==> src/rtl/note_led_bar_if.sv <==
// rtl/note_led_bar_if.sv - octave digit inputs, brightness and LED bar outputs of note_led_bar
interface note_led_bar_if #(
  parameter int NUM_LEDS = 8,
  parameter int PWM_BITS = 4
);
  logic [3:0]          high;
  logic [3:0]          med;
  logic [3:0]          low;
  logic [PWM_BITS-1:0] brightness;
  logic [NUM_LEDS-1:0] led;
  logic [4:0]          note_idx;
  logic                active;

  modport master (
    output high, med, low, brightness,
    input  led, note_idx, active
  );

  modport slave (
    input  high, med, low, brightness,
    output led, note_idx, active
  );
endinterface

==> src/rtl/note_led_bar.sv <==
// rtl/note_led_bar.sv - note-indicator LED bar: jump to note level, hold, decay one LED at a time
// Optional PWM dimming of lit LEDs when NOTE_LED_BAR_PWM_EN is defined.
module note_led_bar #(
  parameter int NUM_LEDS     = 8,
  parameter int HOLD_CYCLES  = 2500000,
  parameter int DECAY_CYCLES = 1250000,
  parameter int PWM_BITS     = 4
) (
  input  logic          clk,
  input  logic          rst,
  note_led_bar_if.slave bus
);

  localparam int BAR_W   = $clog2(NUM_LEDS + 1);
  localparam int HOLD_W  = $clog2(HOLD_CYCLES + 1);
  localparam int DECAY_W = $clog2(DECAY_CYCLES + 1);

  typedef enum logic [1:0] {IDLE, HOLD, DECAY} state_t;

  state_t              state_q, state_d;
  logic [11:0]         in_q, prev_q;
  logic [BAR_W-1:0]    bar_q, bar_d;
  logic [HOLD_W-1:0]   hold_q, hold_d;
  logic [DECAY_W-1:0]  decay_q, decay_d;
  logic [4:0]          idx_q, idx_d;
  logic [NUM_LEDS-1:0] led_q, therm;

  logic [3:0]       hi_d, md_d, lo_d;
  logic             dec_valid, dec_rest, changed, note_ev, rest_ev;
  logic [4:0]       dec_idx;
  logic [9:0]       lvl_num;
  logic [BAR_W-1:0] lvl;
  logic             gate;

  always_ff @(posedge clk or posedge rst) begin
    if (rst) begin
      in_q   <= '0;
      prev_q <= '0;
    end else begin
      in_q   <= {bus.high, bus.med, bus.low};
      prev_q <= in_q;
    end
  end

  // Exactly one nonzero digit in 1..7 is a note; everything else but all-zero is ignored.
  always_comb begin
    hi_d      = in_q[11:8];
    md_d      = in_q[7:4];
    lo_d      = in_q[3:0];
    dec_valid = 1'b0;
    dec_rest  = 1'b0;
    dec_idx   = 5'd0;
    if (in_q == 12'd0) begin
      dec_valid = 1'b1;
      dec_rest  = 1'b1;
    end else if (hi_d == 4'd0 && md_d == 4'd0 && lo_d <= 4'd7) begin
      dec_valid = 1'b1;
      dec_idx   = {1'b0, lo_d};
    end else if (hi_d == 4'd0 && lo_d == 4'd0 && md_d <= 4'd7) begin
      dec_valid = 1'b1;
      dec_idx   = 5'd7 + {1'b0, md_d};
    end else if (md_d == 4'd0 && lo_d == 4'd0 && hi_d <= 4'd7) begin
      dec_valid = 1'b1;
      dec_idx   = 5'd14 + {1'b0, hi_d};
    end
  end

  assign changed = (in_q != prev_q);
  assign note_ev = dec_valid && !dec_rest && changed;
  assign rest_ev = dec_rest && changed;
  assign lvl_num = 10'(dec_idx) * 10'(NUM_LEDS) + 10'd20;
  assign lvl     = BAR_W'(lvl_num / 10'd21);

  always_ff @(posedge clk or posedge rst) begin
    if (rst) begin
      state_q <= IDLE;
      bar_q   <= '0;
      hold_q  <= '0;
      decay_q <= '0;
      idx_q   <= '0;
    end else begin
      state_q <= state_d;
      bar_q   <= bar_d;
      hold_q  <= hold_d;
      decay_q <= decay_d;
      idx_q   <= idx_d;
    end
  end

  always_comb begin
    state_d = state_q;
    bar_d   = bar_q;
    hold_d  = hold_q;
    decay_d = decay_q;
    idx_d   = idx_q;
    case (state_q)
      IDLE: ;
      HOLD: begin
        if (hold_q == HOLD_W'(HOLD_CYCLES - 1)) begin
          state_d = DECAY;
          decay_d = '0;
        end else begin
          hold_d = hold_q + 1'b1;
        end
      end
      DECAY: begin
        if (bar_q == '0) begin
          state_d = IDLE;
        end else if (decay_q == DECAY_W'(DECAY_CYCLES - 1)) begin
          decay_d = '0;
          bar_d   = bar_q - 1'b1;
          if (bar_q == BAR_W'(1)) state_d = IDLE;
        end else begin
          decay_d = decay_q + 1'b1;
        end
      end
      default: state_d = IDLE;
    endcase
    // A fresh note overrides any hold expiry or decay step in the same cycle.
    if (note_ev) begin
      bar_d   = lvl;
      idx_d   = dec_idx;
      hold_d  = '0;
      state_d = HOLD;
    end else if (dec_rest) begin
      idx_d = 5'd0;
      if (rest_ev && state_q == HOLD) begin
        state_d = DECAY;
        decay_d = '0;
      end
    end
  end

  always_comb begin
    therm = '0;
    for (int i = 0; i < NUM_LEDS; i++) therm[i] = (BAR_W'(i) < bar_q);
  end

`ifdef NOTE_LED_BAR_PWM_EN
  logic [PWM_BITS-1:0] pwm_cnt;

  always_ff @(posedge clk or posedge rst) begin
    if (rst) pwm_cnt <= '0;
    else     pwm_cnt <= pwm_cnt + 1'b1;
  end

  assign gate = (pwm_cnt < bus.brightness) || (&bus.brightness);
`else
  logic unused_brightness;
  assign unused_brightness = ^bus.brightness;
  assign gate = 1'b1;
`endif

  always_ff @(posedge clk or posedge rst) begin
    if (rst) led_q <= '0;
    else     led_q <= therm & {NUM_LEDS{gate}};
  end

  assign bus.led      = led_q;
  assign bus.note_idx = idx_q;
  assign bus.active   = (state_q != IDLE);

endmodule

==> src/flat_wrapper.sv <==
// flat-port wrapper written by rule: the top's interface ports become plain ports
module note_led_bar_flat 
#(
  parameter int NUM_LEDS     = 8,
  parameter int HOLD_CYCLES  = 2500000,
  parameter int DECAY_CYCLES = 1250000,
  parameter int PWM_BITS     = 4
)
  (clk, rst, bus_high, bus_med, bus_low, bus_brightness, bus_led, bus_note_idx, bus_active);
  note_led_bar_if #(.NUM_LEDS(NUM_LEDS), .PWM_BITS(PWM_BITS)) bus_i ();
  input  logic clk;
  input  logic rst;
  input wire logic [$bits(bus_i.high)-1:0] bus_high;
  input wire logic [$bits(bus_i.med)-1:0] bus_med;
  input wire logic [$bits(bus_i.low)-1:0] bus_low;
  input wire logic [$bits(bus_i.brightness)-1:0] bus_brightness;
  output wire logic [$bits(bus_i.led)-1:0] bus_led;
  output wire logic [$bits(bus_i.note_idx)-1:0] bus_note_idx;
  output wire logic [$bits(bus_i.active)-1:0] bus_active;
  assign bus_i.high = bus_high;
  assign bus_i.med = bus_med;
  assign bus_i.low = bus_low;
  assign bus_i.brightness = bus_brightness;
  assign bus_led = bus_i.led;
  assign bus_note_idx = bus_i.note_idx;
  assign bus_active = bus_i.active;
  note_led_bar #(.NUM_LEDS(NUM_LEDS), .HOLD_CYCLES(HOLD_CYCLES), .DECAY_CYCLES(DECAY_CYCLES), .PWM_BITS(PWM_BITS)) u_core (.clk(clk), .rst(rst), .bus(bus_i));
endmodule
==> config.mk <==
export PLATFORM = ihp-sg13g2
export DESIGN_NAME = note_led_bar_flat
export DESIGN_NICKNAME = d
export VERILOG_FILES = /design/src/rtl/note_led_bar_if.sv /design/src/rtl/note_led_bar.sv /design/src/flat_wrapper.sv
export SDC_FILE = /design/constraint.sdc
export NUM_CORES = 1
export LEC_CHECK = 0
export ABC_AREA = 0
export BUFFER_PORTS_ARGS = -buffer_cell sg13g2_buf_2
export CORE_UTILIZATION = 30
export DETAILED_ROUTE_END_ITERATION = 12
export PLACE_DENSITY = 0.49
export SLEW_MARGIN = 20
export SYNTH_ARGS = -nofsm -noshare
export SYNTH_HDL_FRONTEND = slang
export SYNTH_SLANG_ARGS = --single-unit
==> constraint.sdc <==
create_clock -name clk -period 2.5 [get_ports clk]
set_input_delay 0.25 -clock clk [delete_from_list [all_inputs] [get_ports clk]]
set_output_delay 0.25 -clock clk [all_outputs]
set_load 0.01 [all_outputs]
## Word level (Yosys, flattened, before mapping)

Index checks and enable logic that the tools add are counted.

- Input bits: 18
- Output and inout bits: 14
- Logic and storage cells: 91
- Bits in registers: 86

- Muxes and demuxes: 33
- $lt $le $gt $ge: 11
- Add/subtract/negate cells: 6
- Reduce and logical (&&, ||, !) cells: 24
- Div/mod/pow operators: 1
- Equal/unequal tests: 8

Operator list:

| kind | number |
|---|---|
| $mux 21 | 6 |
| $mux 22 | 3 |
| $pmux 21 s2 | 1 |
| $mux 5 | 6 |
| $add 22x1->22 const B | 1 |
| $eq 22x22->1 const B | 1 |
| $add 21x1->21 const B | 1 |
| $eq 21x21->1 const B | 1 |
| $logic_not 4->1 | 4 |
| $lt 3x4->1 const A | 4 |
| $mux 4 | 4 |
| $mux 2 | 7 |
| $le 4x3->1 const B | 3 |
| $logic_not 12->1 | 1 |
| $ne 12x12->1 | 1 |
| $div 10x5->10 const B | 1 |
| $logic_and 1x1->1 | 10 |
| $reduce_bool 2->1 | 5 |
| $add 8x5->9 const B | 1 |
| $lt 1x4->1 const A | 2 |
| $lt 2x4->1 const A | 2 |
| $pmux 2 s3 | 1 |
| $add 3x4->5 const A | 1 |
| $add 4x4->5 const A | 1 |
| other kinds (10) | 15 |

## Depth between registers and ports, before layout

Gate-level depths: netlist (run 1).

- Word-level depth: 11
- Depth in mapped cells: 10
- Gate-level depth less buffers: 7

## Least setup slack after synthesis (run 1)

OpenSTA, ideal clock, no wires.

- Path kind: reg2reg
- Start: reg u_core.hold_q[0]
- End: reg u_core.hold_q[21]
- Cell stages (with the launch flop): 8
- Buffers on the path: 0
- Required time: 2,380 ps
- Arrival: 1,225 ps
- Clock period less this slack: 1,345 ps
- Path slack: 1,155 ps
- Path through: dfrbpq_1 -> nand4_1 -> nor4_2 -> nand4_1 -> nor2_2 -> nand4_1 -> xor2_1 -> nor2_2

- Word-level cells in the longest chain between the ends: 4
- Elaborated cells on any way between the ends: 7

Ends and longest elaborated chain:

| item | line | source |
|---|---|---|
| start, declared | note_led_bar.sv:23 | `logic [HOLD_W-1:0] hold_q, hold_d;` |
| start signal, assigned | note_led_bar.sv:84 | `hold_q <= hold_d;` |
| $add 22x1->22 | note_led_bar.sv:103 | `hold_d = hold_q + 1'b1;` |
| $mux 22 | note_led_bar.sv:99 | `if (hold_q == HOLD_W'(HOLD_CYCLES - 1)) begin` |
| $mux 22 | note_led_bar.sv:96 | `case (state_q)` |
| $mux 22 | note_led_bar.sv:120 | `if (note_ev) begin` |

Parallel ways exist; a longest one is shown, timed or not. The select of a mux whose other input is x is not followed.
A chain may end at the register's enable or synchronous reset.

## Worst setup path after layout (run 1)

- Start: reg u_core.in_q[9]
- End: reg u_core.decay_q[19]

- Word-level cells in the longest chain between the ends: 9
- Elaborated cells on any way between the ends: 22

Ends and longest elaborated chain:

| item | line | source |
|---|---|---|
| start, declared | note_led_bar.sv:21 | `logic [11:0] in_q, prev_q;` |
| start signal, assigned | note_led_bar.sv:40 | `in_q <= {bus.high, bus.med, bus.low};` |
| $le 4x3->1 or $logic_not 4->1 (tied branches) | note_led_bar.sv:62, note_led_bar.sv:56, note_led_bar.sv:59 |  |
| $logic_and 1x1->1, on equally long branches | note_led_bar.sv:62, note_led_bar.sv:59 |  |
| $mux 1 or $logic_and 1x1->1 (tied branches) | note_led_bar.sv:62, note_led_bar.sv:59 |  |
| $mux 1 | note_led_bar.sv:59 | `end else if (hi_d == 4'd0 && lo_d == 4'd0 && md_d <= 4'd7) begin` |
| $mux 1 | note_led_bar.sv:56 | `end else if (hi_d == 4'd0 && md_d == 4'd0 && lo_d <= 4'd7) begin` |
| $mux 1 | note_led_bar.sv:53 | `if (in_q == 12'd0) begin` |
| $logic_and 1x1->1 (2 in series) | note_led_bar.sv:69 | `assign note_ev = dec_valid && !dec_rest && changed;` |
| $mux 21 (*) | note_led_bar.sv:120 |  |
| net u_core.decay_d[19] | note_led_bar.sv:24 | `logic [DECAY_W-1:0] decay_q, decay_d;` |
| end signal, assigned | note_led_bar.sv:85 | `decay_q <= decay_d;` |
| end, declared | note_led_bar.sv:24 |  |

The timed path passes the listed nets; every way through them passes the cells marked *.

==> qor.csv, run 1 <==
metric;value;unit
status;finished with violations;
failing checks;max-fanout violations;
die width;196.9;um
Min-Delay Path Class;input port to flop;
clk sinks;86;
leakage;1101;nW
crit-path most repeated cell;nor2b_1;
fillers;1641;
library cells used by synthesis;35;
pins over their fanout limit;1;
NumNets Final;497;
kind of critical path;flop to flop;
drt first pass iters;4;
logic gate share of total power;4.0;%
RSZ-0062 raised after global routing;false;
Cells after Synth;439;
later-pin clock latency in the skew report;0.30;ns
DRT iter0 DRCs;204;
# DRC;0;
worst ir drop on vdd;0.003598;V
Reg area;4213;um^2
Sw Share;15.57;%
Max Buffers Root-to-Sink;2;
Resize count post-CTS;0;
Via density;6.329;
Worst Hold Path Cells;1;
Max Slew Vio Count;0;
setup bufs post-CTS;0;
WL Metal2;6.110;mm
Clock power frac;39.6;%
Tmin final;1.777;ns
hold_sp;bus_low[0];
hold slack;0.03919;ns
initial antenna violation count;0;
slowest CP cell;nor2b_1;
Initial Utilization;30.70;%
layout cell share with drive strength beyond 1;11.29;%
tap cells;0;
GPL Wtd Cong;0.4834;
core box area;25600;um^2
post-detail-place hpwl;8.751;mm
CP endpoint kind;flop;
GRT overflow;0;
Critical Path RT;2.67;ns
CTS tree;done;
placed cell count;460;
clk_skew;0.005045;ns
via count;3082;
Final ANT Viol Nets;0;
cell family with most CP delay;simple AND/OR/NAND/NOR gates;
final period utilization;71.08;%
I/O pins;32;
Mapped Avg Cell Area;17.91;um^2
startpoint types;flop;
antenna cells;0;
row count;42;
Layout area overhead;11.12;%
cells along the critical path;nor3_1, nand3_1, nor2b_1, nor2b_1, buf_1, nor2_1;
Die Footprint;38760;um^2
Reg clk slew, reported paths;0.03;ns
first-pass GRT wire length;20.24;mm
Die Y-Extent;196.9;um
routed wire length;11.87;mm
Max-Cap Viols;0;
Layout Utilization;34.12;%
multi-input logic area;3244;um^2
Metal4 wire length;158;um
Crit Reg-Reg Endpoint;u_core.decay_q[19];
Worst-Margin Slew;0.4251;ns
Post-Syn Nets;457;
flop-to-flop setup slack;0.72;ns
CP max FO;8;
largest net degree at the start of global routing;17;
Yosys Warn Count;1;
Flop pwr share;56.4;%
Main synth FF type;dfrbpq_1;
design area;8736;um^2
Buffers & Inverters on Critical Path;1;
Root Driver;buf_8;
worst reg2reg path startpoint;u_core.in_q[9];
setup tns final;0;ns
TritonCTS buffer count;17;
crit-path max cell delay;0.34;ns
port buffer count;27;
area of the mapped netlist;7862;um^2
CTS Hold Bufs;0;
H-tree levels;4;
PwrDens;405.3;nW/um^2
Tot GR Track Use;4.494;%
count of final hold-check violations;0;
CP arrival;1.95;ns
internal power;2.989;mW
post-synthesis sequential area ratio;53.59;%
DR WL Metal3;5.605;mm
f_max;562.7;MHz
DR WL/cell;24.38;um
Final Non-Filler Cells;487;
Rel. slew slack;83.04;%
DP Area;7933;um^2
cell depth of the worst flop-to-flop path;6;
hold endpoint;u_core.in_q[0];
vias in the first global route;3350;
Seq cells post-synth;86;
switching power;0.5512;mW
Setup-failing EPs final;0;
==> synth_stat cells, types with 6 or more instances <==
cell type,count,area share [%]
buf_1,6,0.55
buf_4,9,1.7
nand4_1,14,1.9
nor3_1,13,1.5
inv_1,13,0.90
nand2_1,25,2.3
or2_1,12,1.4
nor2b_1,11,1.3
xor2_1,30,5.5
buf_2,9,1.0
nand2b_1,9,1.0
nor2_1,45,4.2
mux2_1,8,1.8
xnor2_1,15,2.8
nand3_1,25,2.9
o21ai_1,16,1.8
dfrbpq_1,86,54
nand3b_1,7,1.1
a21oi_1,28,3.2
nor4_1,8,1.1
and2_1,10,1.2
==> sequential cells by signal, summed over array words and instances (netlist names) <==
signal and count:
u_core.bus.led 8, u_core.bus.note_idx 5, u_core.prev_q 12, u_core.in_q 12, u_core.state_q 2, u_core.decay_q 21, u_core.bar_q 4, u_core.hold_q 22
==> power by group through the flow <==
stage	Clock [mW]	Sequential, mW	Combinational, mW
CTS	1.43	2.00	0.146
global route	1.49	2.01	0.162
floorplan	0	2.00	0.112
detailed placement	0	2.01	0.146
finish	1.40	2.00	0.142
global placement	0	2.01	0.144
==> area by class of cell <==
cell class / count / share of cell area [%]
sequential: 86 / 48.22
multi-input combinational: 312 / 37.13
clock buffer: 17 / 8.577
timing repair buffer: 48 / 4.548
inverter: 14 / 0.8930
clock inverter: 10 / 0.6231
==> layer usage <==
| layer | vias to the layer above | share of wire (%) | GRT usage, % |
|---|---|---|---|
| Metal5 | - | 0 | 0 |
| Metal4 | 0 | 1.3 | 0 |
| Metal2 | 1388 | 51 | 10.43 |
| Metal1 | 1648 | - | - |
| Metal3 | 46 | 47 | 7.797 |
==> cell families (layout without fill, tap and decap cells) <==
kind of cell	after synthesis	in the layout	synth area share, %
flip-flops	86	86	53.59
XOR/XNOR	45	45	8.308
AO/OA/AOI/OAI	54	54	6.715
AND/OR/NAND/NOR	205	205	24.39
multiplexers	8	8	1.846
buffers and inverters	41	89	5.147
==> cells in the final DEF, fill, tap and decap left out, types with 4 or more instances in the layout <==
cell type,instances
xnor2_1,15
and3_1,5
nor2_2,4
buf_1,21
dfrbpq_1,86
o21ai_1,16
buf_16,16
buf_2,27
nor4_1,8
nand4_1,14
nand2b_1,9
mux2_1,8
xor2_1,30
nor2b_1,11
a21o_1,5
or2_1,12
and4_1,5
nor2_1,45
nand2_1,25
and2_1,10
inv_1,23
nand3b_1,7
nand3_1,25
or3_1,5
nor3_1,13
a21oi_1,28
==> stage by stage <==
stage,power [mW],setup WS (ns)
6_report,3.541,0.7230
5_1_grt,3.654,0.4430
4_1_cts,3.574,0.6873
3_5_place_dp,2.159,0.7018
3_3_place_gp,2.156,0.7251
2_1_floorplan,2.117,0.5541
==> worst max-delay path by stage <==
stage,startpoint,end,slack (ns),cells after the start
floorplan,rst,u_core.bar_q[0],0.55,1
global placement,u_core.in_q[9],u_core.decay_q[20],0.73,6
detailed placement,u_core.in_q[9],u_core.decay_q[19],0.70,6
CTS,u_core.in_q[10],u_core.decay_q[19],0.69,6
global route,u_core.in_q[5],u_core.decay_q[19],0.44,6
finish,u_core.in_q[9],u_core.decay_q[19],0.72,6
Power figures use the tool's default switching activity.
==> run 2: changes to the inputs <==
==> constraint.sdc (replaced) <==
create_clock -name clk -period 1.65 [get_ports clk]
set_input_delay 0.165 -clock clk [delete_from_list [all_inputs] [get_ports clk]]
set_output_delay 0.165 -clock clk [all_outputs]
set_load 0.01 [all_outputs]
==> qor.csv, run 2 (synthesis gave the netlist of run 1 again) <==
metric;value;unit
Via density;6.167;
pins over their fanout limit;1;
Largest regs;u_core.hold_q: 22 flops, u_core.decay_q: 21 flops;
clk_skew;0.01278;ns
clk sinks;86;
leakage;1081;nW
Metal4 wire length;148;um
count of final hold-check violations;0;
design area;9154;um^2
vias in the first global route;3419;
CP startpoint;u_core.hold_q[0];
later-pin clock latency in the skew report;0.30;ns
core box area;25600;um^2
DR WL Metal3;5.987;mm
Final ANT Viol Nets;0;
post-detail-place hpwl;9.404;mm
failing checks;max-fanout violations;
initial antenna violation count;0;
Max-Cap Viols;0;
port buffer count;27;
TritonCTS buffer count;17;
first-pass GRT wire length;21.16;mm
GRT overflow;0;
status;finished with violations;
H-tree levels;4;
CP endpoint kind;flop;
DP Area;8096;um^2
Critical Path RT;1.82;ns
cell depth of the worst flop-to-flop path;9;
# DRC;0;
Max Slew Vio Count;0;
most common cell after layout, fill and taps aside;dfrbpq_1;
routed wire length;12.60;mm
dpl ws;0.08387;ns
RSZ-0062 raised after global routing;false;
DR WL/cell;24.23;um
tap cells;0;
die width;196.9;um
antenna cells;0;
f_max;647.7;MHz
layout cell share with drive strength beyond 1;12.88;%
Reg clk slew, reported paths;0.03;ns
DRT iter0 DRCs;178;
max FFs per register;22;
Crit Reg-Reg Endpoint;u_core.hold_q[19];
WL Metal2;6.466;mm
multi-input logic area;3262;um^2
flop-to-flop setup slack;0.11;ns
Tmin final;1.544;ns
CP max FO;5;
most frequent cells in the layout;86 x dfrbpq_1, 45 x nor2_1, 34 x buf_1, 32 x buf_2, 30 x xor2_1;
final period utilization;93.56;%
Setup-failing EPs final;0;
I/O pins;32;
worst reg2reg path startpoint;u_core.hold_q[0];
Die Y-Extent;196.9;um
startpoint types;flop;
PwrDens;589.8;nW/um^2
Die Footprint;38760;um^2
Root Driver;buf_8;
worst ir drop on vdd;0.01031;V
CTS tree;done;
worst setup margin;0.1062;ns
fillers;1626;
largest net degree at the start of global routing;17;
NumNets Final;530;
drt first pass iters;4;
Worst-Margin Slew;0.4010;ns
kind of critical path;flop to flop;
GPL Wtd Cong;0.4874;
Reg area;4213;um^2
Min-Delay Path Class;flop to flop;
row count;42;
Max Buffers Root-to-Sink;2;
CP endpoint;u_core.hold_q[19];
register with the most flip-flops;u_core.hold_q;
Layout area overhead;16.43;%
setup tns final;0;ns
Rel. slew slack;84.01;%
CP arrival;1.72;ns
Initial Utilization;30.70;%
via count;3207;
Tot GR Track Use;4.687;%
## run 2: changes by cell type in the layout (fill, tap and decap cells not counted), sizes merged
cell,change
dlygate4sd3,+12
buf,+21
## run 2: timing repair
item                                   4_1_cts  5_1_grt
setup buffers                                0        4
hold buffers                                12        0
setup endpoints to repair                    0       35
endpoints found under the hold margin       12        0
resized for setup                            0        3
## run 2: layout make-up
class / instances / area share (%)
sequential: 86 / 46.03
multi-input combinational: 312 / 35.64
timing repair buffer: 81 / 8.682
clock buffer: 17 / 8.186
inverter: 14 / 0.8722
clock inverter: 10 / 0.5946
## run 2: routing by layer
| metal | part of all wire (%) | track usage (%) | up-vias |
|---|---|---|---|
| Metal1 | - | - | 1721 |
| Metal3 | 48 | 7.806 | 29 |
| Metal2 | 51 | 11.30 | 1457 |
| Metal4 | 1.2 | 0 | 0 |
| Metal5 | 0 | 0 | - |
## run 2: critical path: stages (launching register included)
cell and delay, ns:
dfrbpq_1 0.23, nand4_1 0.14, buf_2 0.12, nor4_2 0.21
nand4_1 0.24, nor2_2 0.11, buf_1 0.12, nand2_1 0.08
xor2_1 0.11, nor2_1 0.05
## run 2: metrics by stage
stage          std cells  total power, mW  hold slack [ns]  util (%)
5_1_grt              520            5.569           0.2558     35.75
2_1_floorplan        439            3.201           0.1955         -
3_3_place_gp         477            3.273           0.2388     31.62
3_5_place_dp         477            3.282           0.2376     31.62
6_report             520            5.399           0.2396     35.75
4_1_cts              516            5.442           0.2450     35.52
## run 2: worst min-delay path by stage
stage	startpoint	endpoint	cells after the start
3_3_place_gp	u_core.in_q[3]	u_core.prev_q[3]	0
5_1_grt	u_core.in_q[1]	u_core.prev_q[1]	0
2_1_floorplan	u_core.in_q[10]	u_core.prev_q[10]	0
4_1_cts	u_core.in_q[3]	u_core.prev_q[3]	0
6_report	u_core.in_q[3]	u_core.prev_q[3]	0
3_5_place_dp	u_core.in_q[3]	u_core.prev_q[3]	0
## run 2: report_power, final
group | switching (mW) | internal (mW)
logic | 0.122 | 0.123
registers | 0.0734 | 2.96
clock network | 0.653 | 1.47
==> run 3: changes to the inputs <==
--- a/config.mk
+++ b/config.mk
@@ -5,9 +5,10 @@
 export SDC_FILE = /design/constraint.sdc
 export NUM_CORES = 1
 export LEC_CHECK = 0
-export ABC_AREA = 0
+export ABC_AREA = 1
 export BUFFER_PORTS_ARGS = -buffer_cell sg13g2_buf_2
 export CORE_UTILIZATION = 30
+export CTS_CLUSTER_SIZE = 5
 export DETAILED_ROUTE_END_ITERATION = 12
 export PLACE_DENSITY = 0.49
 export SLEW_MARGIN = 20
==> qor.csv, run 3 <==
metric;value;unit
final period utilization;104.8;%
CP endpoint kind;flop;
Tot GR Track Use;4.956;%
Post-Syn Nets;512;
kind of critical path;flop to flop;
Main synth FF type;dfrbpq_1;
register with the most flip-flops;u_core.hold_q;
Tmin final;1.729;ns
Worst-Margin Slew;0.3526;ns
Flop pwr share;54.8;%
Metal4 wire length;269;um
drt first pass iters;4;
Die Footprint;38420;um^2
cell depth of the worst flop-to-flop path;19;
Clock power frac;39.3;%
post-detail-place hpwl;10.29;mm
layout cell share with drive strength beyond 1;20.03;%
WL Metal2;7.652;mm
worst ir drop on vdd;0.009922;V
library cells used by synthesis;28;
slowest CP cell;dfrbpq_2;
top cell type's share of synthesized area;54.18;%
CP max FO;7;
cells along the critical path;inv_1, nand2_1, nor2_2, nand3_1, buf_4, inv_1, nand2_2, nand2_2, xnor2_1, buf_1, buf_1, nand2_1, o21ai_1, inv_1, nand2_1, nand3_1, nand3_1, nand2_1, nand2_2;
area of the mapped netlist;7777;um^2
Seq cells post-synth;86;
GPL Wtd Cong;0.4950;
leakage;1004;nW
CP arrival;1.92;ns
TritonCTS buffer count;17;
port buffer count;27;
Reg area;4228;um^2
Largest regs;u_core.hold_q: 22 flops, u_core.decay_q: 21 flops;
crit-path max cell delay;0.21;ns
clk_skew;0.01310;ns
failing checks;max-fanout violations, negative setup slack;
# DRC;0;
multi-input logic area;3222;um^2
design area;10150;um^2
most common cell after layout, fill and taps aside;buf_1;
Initial Utilization;30.55;%
Worst Hold Path Cells;0;
via count;3871;
Mapped Avg Cell Area;15.74;um^2
pins over their fanout limit;1;
Cells after Synth;494;
Rel. slew slack;85.94;%
most frequent cells in the layout;125 x buf_1, 78 x dfrbpq_1, 70 x inv_1, 53 x nand2_1, 48 x nor2_1;
max FFs per register;22;
leading cell types by count after synthesis;86 x dfrbpq_1, 64 x nand2_1, 63 x inv_1;
switching power;0.8838;mW
count of final hold-check violations;0;
status;finished with violations;
I/O pins;32;
logic gate share of total power;5.8;%
f_max;578.4;MHz
Sw Share;16.18;%
first-pass GRT wire length;22.66;mm
Via density;5.578;
Layout area overhead;30.49;%
later-pin clock latency in the skew report;0.30;ns
initial antenna violation count;0;
internal power;4.576;mW
top-count cell post-synth;dfrbpq_1;
post-synthesis sequential area ratio;54.18;%
worst setup margin;-0.07888;ns
CTS tree;done;
DR WL Metal3;6.118;mm
DR WL/cell;20.23;um
Root Driver;buf_8;
Final ANT Viol Nets;0;
clk sinks;86;
antenna cells;0;
Max-Cap Viols;0;
NumNets Final;704;
startpoint types;flop;
Max Slew Vio Count;0;
Die Y-Extent;196;um
Max Buffers Root-to-Sink;2;
Yosys Warn Count;1;
Setup-failing EPs final;3;
row count;42;
PwrDens;538.1;nW/um^2
DP Area;8758;um^2
Critical Path RT;1.84;ns
tap cells;0;
top cells by area, synth;dfrbpq_1 54%, nand2_1 6.0%, nor2_1 5.4%;
Layout Utilization;39.87;%
hold slack;0.2384;ns
largest net degree at the start of global routing;17;
routed wire length;14.04;mm
Min-Delay Path Class;flop to flop;
fillers;1630;
DRT iter0 DRCs;184;
RSZ-0062 raised after global routing;true;
GRT overflow;0;
core box area;25450;um^2
area leader, netlist;dfrbpq_1;
vias in the first global route;4007;
crit-path most repeated cell;nand2_1;
H-tree levels;4;
Reg clk slew, reported paths;0.03;ns
die width;196;um
-- run 3: kinds of logic (layout without fill, tap and decap cells) --
logic type | after synthesis | after routing | share of synthesized area [%]
xor gates and xnor gates | 19 | 19 | 3.547
buffers and inverters | 75 | 275 | 5.927
and+or+nand+nor | 248 | 248 | 27.65
AOI/OAI and AO/OA | 66 | 66 | 8.698
DFF | 86 | 86 | 54.18
-- run 3: power by group through the flow --
stage | clock [mW] | sequential (mW) | combinational (mW)
after detailed placement | 0 | 3.02 | 0.281
after CTS | 2.20 | 2.99 | 0.302
final | 2.15 | 2.99 | 0.319
after global routing | 2.29 | 3.00 | 0.360
after global placement | 0 | 3.01 | 0.279
after floorplan | 0 | 3.02 | 0.163
-- run 3: stage by stage --
| stage | TNS [ns] | setup slack, ns | power [mW] | cells |
|---|---|---|---|---|
| final | -0.1527 | -0.07888 | 5.461 | 694 |
| after CTS | -0.1454 | -0.08032 | 5.492 | 668 |
| after global routing | -1.760 | -0.2953 | 5.650 | 694 |
| after detailed placement | -0.2978 | -0.1614 | 3.298 | 623 |
| after floorplan | 0 | 0.04388 | 3.180 | 494 |
| after global placement | -0.1740 | -0.1073 | 3.293 | 623 |
-- run 3: final timing paths --
path | from | slack, ns | end
max in group asynchronous | rst | 1.01 | u_core.in_q[2]
hold / removal | u_core.in_q[0] | 0.24 | u_core.prev_q[0]
setup / recovery | u_core.in_q[10] | -0.08 | u_core.bar_q[0]
min in group asynchronous | rst | 0.25 | u_core.decay_q[3]
hold reg to reg | u_core.in_q[0] | 0.24 | u_core.prev_q[0]
setup reg to reg | u_core.in_q[10] | -0.08 | u_core.bar_q[0]
-- run 3: critical path, delay by kind of cell (launching register included) --
family	cells	cell delay, ns
AO/OA/AOI/OAI	1	0.16
XOR/XNOR	1	0.13
buffers and inverters	6	0.43
flip-flops	1	0.21
AND/OR/NAND/NOR	11	0.70
-- run 3: cell type report --
class                           instances  area share (%)
Sequential cell                        86           41.66
Multi-Input combinational cell        333           31.75
Timing Repair Buffer                  180           14.88
Clock buffer                           17           7.384
Inverter                               68           3.790
Clock inverter                         10          0.5364
-- run 3: routing by layer --
metal	part of all wire (%)	up-vias	track usage, %
Metal3	44	52	8.270
Metal4	1.9	0	0
Metal5	0	-	0
Metal1	-	2096	-
Metal2	55	1723	11.93
-- run 3: timing repair --
item	in CTS	in global routing
endpoints found under the setup margin	3	39
gates resized for setup	6	38
hold buffers	12	0
pin swaps	15	34
setup buffers	6	27
hold endpoints to repair	12	0
